===== src/rtl/sprite_move_scheduler_if.sv =====
// Updater bus between the sprite scheduler (master) and the shared position updater (slave).
interface sprite_move_scheduler_if #(
    parameter int X_W = 11,
    parameter int Y_W = 10
);
    logic           upd_valid;
    logic [2:0]     upd_sprite;
    logic [X_W-1:0] upd_pos_x;
    logic [Y_W-1:0] upd_pos_y;
    logic [3:0]     upd_dir;
    logic [X_W-1:0] upd_new_x;
    logic [Y_W-1:0] upd_new_y;

    modport master (
        output upd_valid, upd_sprite, upd_pos_x, upd_pos_y, upd_dir,
        input  upd_new_x, upd_new_y
    );
    modport slave (
        input  upd_valid, upd_sprite, upd_pos_x, upd_pos_y, upd_dir,
        output upd_new_x, upd_new_y
    );
endinterface


===== src/rtl/sprite_move_scheduler.sv =====
// Round-robin scheduler sharing one sprite position updater across all sprites.
// Optional pacman/ghost hit detection is enabled by defining SCHED_COLLIDE_EN.
module sprite_move_scheduler #(
    parameter int NUM_SPRITES = 5,
    parameter int UPD_LATENCY = 2,
    parameter int X_W         = 11,
    parameter int Y_W         = 10
) (
    input  logic                       clk,
    input  logic                       rst,
    input  logic                       tick,
    input  logic [4*NUM_SPRITES-1:0]   dir_req,
    input  logic [X_W*NUM_SPRITES-1:0] init_pos_x,
    input  logic [Y_W*NUM_SPRITES-1:0] init_pos_y,
    sprite_move_scheduler_if.master    upd,
    output logic [X_W*NUM_SPRITES-1:0] pos_x,
    output logic [Y_W*NUM_SPRITES-1:0] pos_y,
    output logic                       busy,
    output logic                       round_done,
    output logic                       overrun,
    output logic [NUM_SPRITES-1:0]     collide
);
    localparam logic [2:0] S_IDLE    = 3'd0;
    localparam logic [2:0] S_ISSUE   = 3'd1;
    localparam logic [2:0] S_WAIT    = 3'd2;
    localparam logic [2:0] S_CAPTURE = 3'd3;
    localparam logic [2:0] S_DONE    = 3'd4;
    localparam logic [3:0] LAT_M1    = 4'(UPD_LATENCY - 1);
    localparam logic [2:0] LAST      = 3'(NUM_SPRITES - 1);

    logic [2:0] state_q, state_d;
    logic [2:0] idx_q, idx_d;
    logic [3:0] cnt_q, cnt_d;
    logic [NUM_SPRITES-1:0][3:0]     dir_q, dir_d, dir_clean;
    logic [NUM_SPRITES-1:0][X_W-1:0] px_q, px_d;
    logic [NUM_SPRITES-1:0][Y_W-1:0] py_q, py_d;
    logic [2:0]     upd_sprite_q;
    logic [X_W-1:0] upd_px_q;
    logic [Y_W-1:0] upd_py_q;
    logic [3:0]     upd_dir_q;
    logic           overrun_q;

    // Anything that is not exactly one direction means "hold still".
    always_comb begin
        for (int i = 0; i < NUM_SPRITES; i++)
            dir_clean[i] = $onehot(dir_req[4*i +: 4]) ? dir_req[4*i +: 4] : 4'b0000;
    end

    always_comb begin
        state_d = state_q;
        idx_d   = idx_q;
        cnt_d   = cnt_q;
        dir_d   = dir_q;
        px_d    = px_q;
        py_d    = py_q;
        case (state_q)
            S_IDLE, S_DONE: begin
                state_d = S_IDLE;
                if (tick) begin
                    dir_d   = dir_clean;
                    idx_d   = 3'd0;
                    state_d = S_ISSUE;
                end
            end
            S_ISSUE: begin
                cnt_d   = 4'd0;
                state_d = S_WAIT;
            end
            S_WAIT: begin
                cnt_d = cnt_q + 4'd1;
                if (cnt_q == LAT_M1) state_d = S_CAPTURE;
            end
            S_CAPTURE: begin
                px_d[idx_q] = upd.upd_new_x;
                py_d[idx_q] = upd.upd_new_y;
                if (idx_q == LAST) begin
                    state_d = S_DONE;
                end else begin
                    idx_d   = idx_q + 3'd1;
                    state_d = S_ISSUE;
                end
            end
            default: state_d = S_IDLE;
        endcase
    end

    assign busy = (state_q == S_ISSUE) || (state_q == S_WAIT) || (state_q == S_CAPTURE);

    always_ff @(posedge clk) begin
        if (rst) begin
            state_q      <= S_IDLE;
            idx_q        <= 3'd0;
            cnt_q        <= 4'd0;
            dir_q        <= '0;
            px_q         <= init_pos_x;
            py_q         <= init_pos_y;
            upd_sprite_q <= 3'd0;
            upd_px_q     <= '0;
            upd_py_q     <= '0;
            upd_dir_q    <= 4'd0;
            overrun_q    <= 1'b0;
        end else begin
            state_q <= state_d;
            idx_q   <= idx_d;
            cnt_q   <= cnt_d;
            dir_q   <= dir_d;
            px_q    <= px_d;
            py_q    <= py_d;
            // Issue operands are latched once and held through WAIT and CAPTURE.
            if (state_d == S_ISSUE) begin
                upd_sprite_q <= idx_d;
                upd_px_q     <= px_q[idx_d];
                upd_py_q     <= py_q[idx_d];
                upd_dir_q    <= dir_d[idx_d];
            end
            if (tick && busy) overrun_q <= 1'b1;
        end
    end

`ifdef SCHED_COLLIDE_EN
    logic [NUM_SPRITES-1:0] hit_q, hit_d, collide_q;

    always_comb begin
        hit_d = hit_q;
        if ((state_q == S_IDLE || state_q == S_DONE) && tick)
            hit_d = '0;
        else if (state_q == S_CAPTURE && idx_q != 3'd0 &&
                 upd.upd_new_x == px_q[0] && upd.upd_new_y == py_q[0])
            hit_d[idx_q] = 1'b1;
    end

    // Loaded at the last CAPTURE edge so the mask is visible from the DONE cycle on.
    always_ff @(posedge clk) begin
        if (rst) begin
            hit_q     <= '0;
            collide_q <= '0;
        end else begin
            hit_q <= hit_d;
            if (state_q == S_CAPTURE && idx_q == LAST) collide_q <= hit_d;
        end
    end
    assign collide = collide_q;
`else
    assign collide = '0;
`endif

    assign upd.upd_valid  = (state_q == S_ISSUE);
    assign upd.upd_sprite = upd_sprite_q;
    assign upd.upd_pos_x  = upd_px_q;
    assign upd.upd_pos_y  = upd_py_q;
    assign upd.upd_dir    = upd_dir_q;
    assign pos_x          = px_q;
    assign pos_y          = py_q;
    assign round_done     = (state_q == S_DONE);
    assign overrun        = overrun_q;
endmodule


===== src/flat_wrapper.sv =====
// flat-port wrapper written by rule: the top's interface ports become plain ports
module sprite_move_scheduler_flat 
#(
    parameter int NUM_SPRITES = 5,
    parameter int UPD_LATENCY = 2,
    parameter int X_W         = 11,
    parameter int Y_W         = 10
)
  (clk, rst, tick, dir_req, init_pos_x, init_pos_y, pos_x, pos_y, busy, round_done, overrun, collide, upd_upd_valid, upd_upd_sprite, upd_upd_pos_x, upd_upd_pos_y, upd_upd_dir, upd_upd_new_x, upd_upd_new_y);
  sprite_move_scheduler_if #(.X_W(X_W), .Y_W(Y_W)) upd_i ();
  input  logic clk;
  input  logic rst;
  input  logic tick;
  input  logic [4*NUM_SPRITES-1:0] dir_req;
  input  logic [X_W*NUM_SPRITES-1:0] init_pos_x;
  input  logic [Y_W*NUM_SPRITES-1:0] init_pos_y;
  output logic [X_W*NUM_SPRITES-1:0] pos_x;
  output logic [Y_W*NUM_SPRITES-1:0] pos_y;
  output logic busy;
  output logic round_done;
  output logic overrun;
  output logic [NUM_SPRITES-1:0] collide;
  output wire logic [$bits(upd_i.upd_valid)-1:0] upd_upd_valid;
  output wire logic [$bits(upd_i.upd_sprite)-1:0] upd_upd_sprite;
  output wire logic [$bits(upd_i.upd_pos_x)-1:0] upd_upd_pos_x;
  output wire logic [$bits(upd_i.upd_pos_y)-1:0] upd_upd_pos_y;
  output wire logic [$bits(upd_i.upd_dir)-1:0] upd_upd_dir;
  input wire logic [$bits(upd_i.upd_new_x)-1:0] upd_upd_new_x;
  input wire logic [$bits(upd_i.upd_new_y)-1:0] upd_upd_new_y;
  assign upd_upd_valid = upd_i.upd_valid;
  assign upd_upd_sprite = upd_i.upd_sprite;
  assign upd_upd_pos_x = upd_i.upd_pos_x;
  assign upd_upd_pos_y = upd_i.upd_pos_y;
  assign upd_upd_dir = upd_i.upd_dir;
  assign upd_i.upd_new_x = upd_upd_new_x;
  assign upd_i.upd_new_y = upd_upd_new_y;
  sprite_move_scheduler #(.NUM_SPRITES(NUM_SPRITES), .UPD_LATENCY(UPD_LATENCY), .X_W(X_W), .Y_W(Y_W)) u_core (.clk(clk), .rst(rst), .tick(tick), .dir_req(dir_req), .init_pos_x(init_pos_x), .init_pos_y(init_pos_y), .upd(upd_i), .pos_x(pos_x), .pos_y(pos_y), .busy(busy), .round_done(round_done), .overrun(overrun), .collide(collide));
endmodule

===== config.mk =====
export PLATFORM = ihp-sg13g2
export DESIGN_NAME = sprite_move_scheduler_flat
export DESIGN_NICKNAME = d
export VERILOG_FILES = /design/src/rtl/sprite_move_scheduler_if.sv /design/src/rtl/sprite_move_scheduler.sv /design/src/flat_wrapper.sv
export SDC_FILE = /design/constraint.sdc
export NUM_CORES = 1
export LEC_CHECK = 0
export BUFFER_PORTS_ARGS = -buffer_cell sg13g2_buf_2
export CAP_MARGIN = 10
export CORE_MARGIN = 30
export CORE_UTILIZATION = 30
export CTS_CLUSTER_SIZE = 7
export DETAILED_ROUTE_END_ITERATION = 10
export REMOVE_ABC_BUFFERS = 1
export SLEW_MARGIN = 0
export SYNTH_ARGS = -nofsm -noshare
export SYNTH_HDL_FRONTEND = slang
export SYNTH_SLANG_ARGS = --single-unit

===== constraint.sdc =====
create_clock -name clk -period 1.4 [get_ports clk]
set_input_delay 0.07 -clock clk [delete_from_list [all_inputs] [get_ports clk]]
set_output_delay 0.07 -clock clk [all_outputs]
set_load 0.03 [all_outputs]

# Yosys cells after proc, flatten, opt, wreduce, memory -nomap -nowiden
# Index checks and enable logic that the tools add are counted.
# totals
regBits	164
elab_cells	94
output_inout_bits	142
# op_classes
reduce_logical	8
eq_ne	12
mux	31
n_addsub	17
n_lt_le_gt_ge	3
# op_table
cell	count
55-bit two-way mux	2
50-bit two-way mux	2
55-bit bitwise mux	1
50-bit bitwise mux	1
20-bit two-way mux	2
11-bit binary-select mux with 3-bit select	1
11-bit demux with 3-bit select	1
10-bit binary-select mux with 3-bit select	1
10-bit demux with 3-bit select	1
4-bit two-way mux	6
11-bit two-way mux	2
3-bit by 1-bit == test with 1-bit output, second input constant	7
1-bit by 1-bit adder with 2-bit output	10
10-bit two-way mux	2
3-bit adder	5
4-bit binary-select mux with 3-bit select	1
3-bit two-way mux	4
3-bit one-hot mux with 4 select lines	1
3-bit by 4-bit < comparator with 1-bit output, second input constant	2
4-bit one-hot mux with 2 select lines	1
3-bit by 2-bit == test with 1-bit output, second input constant	2
3-bit == test, second input constant	2
3-bit one-hot mux with 2 select lines	1
4-bit by 1-bit adder with 4-bit output, second input constant	1
other kinds (9)	12

# Logic depth before layout (Yosys ltp)
# logic_depth
word_depth	8
depth_mapped	10
ltp_nobuf	6

# Worst setup path before layout
# Ideal clock, no wire load.
# synth_timing
kind	flip-flop to flip-flop
from	register u_core.state_q[0]
to	register u_core.upd_dir_q[2], in the netlist u_core.upd.upd_dir[2]
period_less_slack_ns	1.328
t_arrival_ns	1.204
required_ns	1.276
path_slack_ns	0.072
path_stages_with_launch	10
setup_ns	0.124
cell_sequence	dfrbpq_1 buf_16 nand2b_2 a22oi_1 and2_1 buf_8 buf_16 mux4_1 a22oi_1 a21oi_2
# synth_between
elab_chain_cells	5
# synth_rtl
item	line	rtl
start, declared	sprite_move_scheduler.sv:31	logic [2:0] state_q, state_d;
start signal, assigned	sprite_move_scheduler.sv:103	state_q <= state_d;
3-bit == test or 3-bit zero test (tied branches)	sprite_move_scheduler.sv:56	case (state_q)
2-bit OR reduction	sprite_move_scheduler.sv:56	
3-bit one-hot mux with 2 select lines or 20-bit two-way mux (tied branches)	sprite_move_scheduler.sv:56	
4-bit binary-select mux with 3-bit select	sprite_move_scheduler.sv:114	upd_dir_q <= dir_d[idx_d];
4-bit two-way mux (not written as such)	sprite_move_scheduler.sv:114	
end signal, assigned	sprite_move_scheduler.sv:114	
end, declared	sprite_move_scheduler.sv:40	logic [3:0] upd_dir_q;
# Parallel ways exist; a longest one is shown, timed or not. The select of a mux whose other input is x is not followed.
# A chain may end at the register's enable or synchronous reset.

# Worst setup path in the final report
# layout_timing
from	register u_core.state_q[2]
to	register u_core.upd_py_q[5], in the netlist u_core.upd.upd_pos_y[5]
# layout_between
elab_chain_cells	5
# layout_rtl
item	line	rtl
3-bit == test or 3-bit zero test (tied branches)	sprite_move_scheduler.sv:56	
2-bit OR reduction	sprite_move_scheduler.sv:56	
3-bit one-hot mux with 2 select lines	sprite_move_scheduler.sv:56	
10-bit binary-select mux with 3-bit select	sprite_move_scheduler.sv:113	upd_py_q <= py_q[idx_d];
10-bit two-way mux (not written as such)	sprite_move_scheduler.sv:113	
end signal, assigned	sprite_move_scheduler.sv:113	
end, declared	sprite_move_scheduler.sv:39	logic [Y_W-1:0] upd_py_q;
# Parallel ways exist; a longest one is shown, timed or not. The select of a mux whose other input is x is not followed.

==> qor.yml <==
sta:
  final.min_clock_period_ns: 1.33
  max_freq_ghz: 0.752
  final_hold_viol_count: 0
  fin_skew_ns: 0.00968
  finalSetupViolCount: 0
  setup_ws_ns: 0.0700
  slew_headroom_pct: 88.9
  drv_slew: 0
  worst_pin_slew_ns: 0.279
  fin_crit_sh_pct: 95.0
  tns_ns: 0
  drv_fanout: 1
cells_and_area:
  num_antenna_cells: 0
  syn_to_final_growth_pct: 51.9
  n_fill_cell: 3112
  instances_no_fill: 1654
  drive_gt1_share_pct: 26.7
  nNetsFinal: 1801
  final_area_mm2: 0.0248
power_and_ir_drop:
  power_mw: 14.4
  ir_drop_v: 0.00840
  sw_frac_of_total_pct: 21.8
  p_leak_nw: 2020
  p_clk_share_pct: 35.4
  comb_power_share_pct: 16.1
  p_seq_share_pct: 48.5
  switchingPower_mw: 3.13
  power_density_mw_per_mm2: 579
  internal-power_mw: 11.2
global_routing:
  grt_use_total_pct: 7.90
  gr-total-overflow: 0
  grt_pass1_wl_um: 75000
  grt_pass1_vias: 9422
  antenna_found_initial: 0
  grt_max_degree: 17
die:
  rows: 61
  fp.coreArea_mm2: 0.0537
  ios: 291
  die_area_mm2: 0.0860
  die_w_um: 293
  die_h_um: 293
  n_tap_cell: 0
  start_util_pct: 30.4
clock_tree:
  numCtsBuffers: 49
  clkLatencyLatePin_ns: 0.38
  cts.path.max_buffers: 3
  path_clk_slew_ns: 0.03
  tritoncts: "done"
  cts_root_buf: "buf_8"
  htreeDepth: 5
  cts.sinks: 164
job:
  maxCapViolations: 0
setup_path:
  required_ns: 1.65
  r2r_cells: 8
  cp_max_fo: 8
  setup.worst_path.end_class: "flop"
  arrival_ns: 1.58
  startpoint_type: "flop"
  r2r_slack_ns: 0.07
  startpoint: "u_core.state_q[2]"
  worst_r2r_endpoint: "u_core.upd.upd_pos_y[5]"
  worstSetupPathType: "reg -> reg"
  r2r-start: "u_core.state_q[2]"
logic_synthesis:
  ys_seq_area_share_pct: 49.2
  yosys_warnings: 1
  syn_inst: 958
  ys_types: 36
  synthesis.area_mm2: 0.0163
  syn_area_per_cell_um2: 17.0
  synth_seq_cells: 164
worst_hold_path:
  hp-class: "in -> reg"
  hold_path.startpoint: "dir_req[7]"
  worst_hold_path.num_cells: 4
  holdPathEnd: "u_core.dir_q[4]"
detailed_routing:
  drt_wl_total_um: 52900
  postRouteAntennaNets: 0
  via_per_inst: 5.48
  wl_metal2_um: 27000
  routed-via-count: 9067
  routedWlPerCell_um: 32.0
  metal3WireLength_um: 24200
  first_pass_iters: 4
  drt_iter0_markers: 535
  metal4WireLength_um: 1790
  drc_errors: 0
placement:
  placed_area_mm2: 0.0208
  port_buffers: 285
  dp_hpwl_um: 41300
  placed_cells: 1456
  dp_slack_ns: -0.0122
  gp_congestion: 0.597
run_status:
  status: "finished with violations"
  violations: "max-fanout violations"
[power by group through the flow]
stage               combinational (mW)  clock (mW)  sequential, mW
floorplan                        0.781           0            7.29
global placement                  2.00           0            7.01
detailed placement                2.03           0            7.01
CTS                               2.28        5.18            6.96
global route                      2.49        5.38            6.99
finish                            2.31        5.09            6.96
[cells in the mapped netlist]
cell type	n	area share, %
a21oi_1	132	7.3
or2_1	5	0.28
buf_4	6	0.53
nor4_1	15	1.0
o21ai_1	119	6.6
buf_2	13	0.72
nor2_1	20	0.89
dfrbpq_1	164	49
tiehi	1	0.044
tielo	1	0.044
a21oi_2	20	1.8
and4_1	2	0.18
nor2b_2	2	0.16
nand2_1	93	4.1
buf_8	10	1.4
buf_16	2	0.56
nor3_2	2	0.20
or4_1	1	0.089
a21o_1	5	0.39
and2_1	23	1.3
nor2_2	2	0.13
nand2_2	1	0.067
inv_1	16	0.53
a22oi_1	29	1.9
buf_1	55	2.4
nand3_1	3	0.17
nand4_1	1	0.067
mux2_1	95	11
nor3_1	8	0.44
nand2b_1	13	0.72
a221oi_1	3	0.27
nand2b_2	2	0.18
mux4_1	2	0.47
xnor2_1	1	0.089
nor2b_1	90	5.0
and3_1	1	0.078
[flip-flops by register name, indices dropped and copies added, names as in the netlist]
| signal | cells |
|---|---|
| u_core.overrun | 1 |
| u_core.upd.upd_pos_x | 11 |
| u_core.upd.upd_dir | 4 |
| u_core.pos_y | 50 |
| u_core.upd.upd_sprite | 3 |
| u_core.pos_x | 55 |
| u_core.idx_q | 3 |
| u_core.state_q | 3 |
| u_core.upd.upd_pos_y | 10 |
| u_core.cnt_q | 4 |
| u_core.dir_q | 20 |
[critical path, cell delays in order, from the launching register on]
cell	delay (ns)
dfrbpq_1	0.20
nand2b_2	0.12
a22oi_1	0.12
and2_2	0.18
buf_4	0.14
buf_8	0.10
mux2_1	0.16
a22oi_1	0.11
a21oi_2	0.08
[cell type report]
| cell class | instances | area, um^2 | share of cell area, % |
|---|---|---|---|
| multi-input cells | 690 | 7300 | 29.5 |
| flip-flops and latches | 164 | 8040 | 32.4 |
| clock inverters | 4 | 21.8 | 0.0878 |
| repair buffers | 562 | 6620 | 26.7 |
| inverters | 16 | 87.1 | 0.351 |
| clock buffers | 49 | 1500 | 6.07 |
| tie cells | 169 | 1230 | 4.95 |
[through the flow]
step	hold slack, ns	utilization (%)
global route	0.00980	46.2
detailed placement	0.238	38.7
CTS	0.0000663	45.9
global placement	0.236	38.7
floorplan	0.123	-
finish	0.0251	46.2
[placed cells by master, fill, tap and decap left out, types with 68 or more instances in the layout]
master,n
nand2_1,93
buf_1,68
dfrbpq_1,162
nor2b_1,88
dlygate4sd3_1,141
tiehi,164
o21ai_1,119
a21oi_1,132
mux2_1,95
buf_2,302
[kinds of logic (layout without fill, tap and decap cells)]
logic type | Yosys count | after routing | share of synthesized area [%]
AO/OA/AOI/OAI | 308 | 308 | 18.3
XOR/XNOR | 1 | 1 | 0.0889
buffers and inverters | 102 | 631 | 6.23
flip-flops | 164 | 164 | 49.2
multiplexers | 97 | 97 | 11.0
other | 2 | 169 | 0.0889
AND/OR/NAND/NOR | 284 | 284 | 15.1
[how the worst max path moves through the flow]
stage / end / slack [ns] / depth (start not counted)
finish: u_core.upd.upd_pos_y[5] / 0.07 / 8
global placement: u_core.pos_x[43] / 0.03 / 9
CTS: u_core.upd.upd_pos_x[6] / -0.008 / 8
detailed placement: u_core.pos_x[43] / -0.01 / 9
global route: u_core.pos_y[29] / -0.02 / 9
floorplan: u_core.pos_x[22] / -1.24 / 4
[per-layer routing]
metal	part of all wire, %	vias to the layer above	track usage (%)
Metal3	46	226	13.2
Metal4	3.4	0	0.403
Metal1	-	4680	-
Metal5	0	-	0
Metal2	51	4161	18.5
[what timing repair did]
| item | CTS | global route |
|---|---|---|
| pin swaps | 0 | 9 |
| hold buffers | 141 | 0 |
| endpoints found under the setup margin | 8 | 92 |
| hold endpoints to repair | 113 | 0 |
| resized for setup | 5 | 26 |
| setup buffers | 0 | 4 |
No activity file was read; power rests on OpenSTA's default activity.
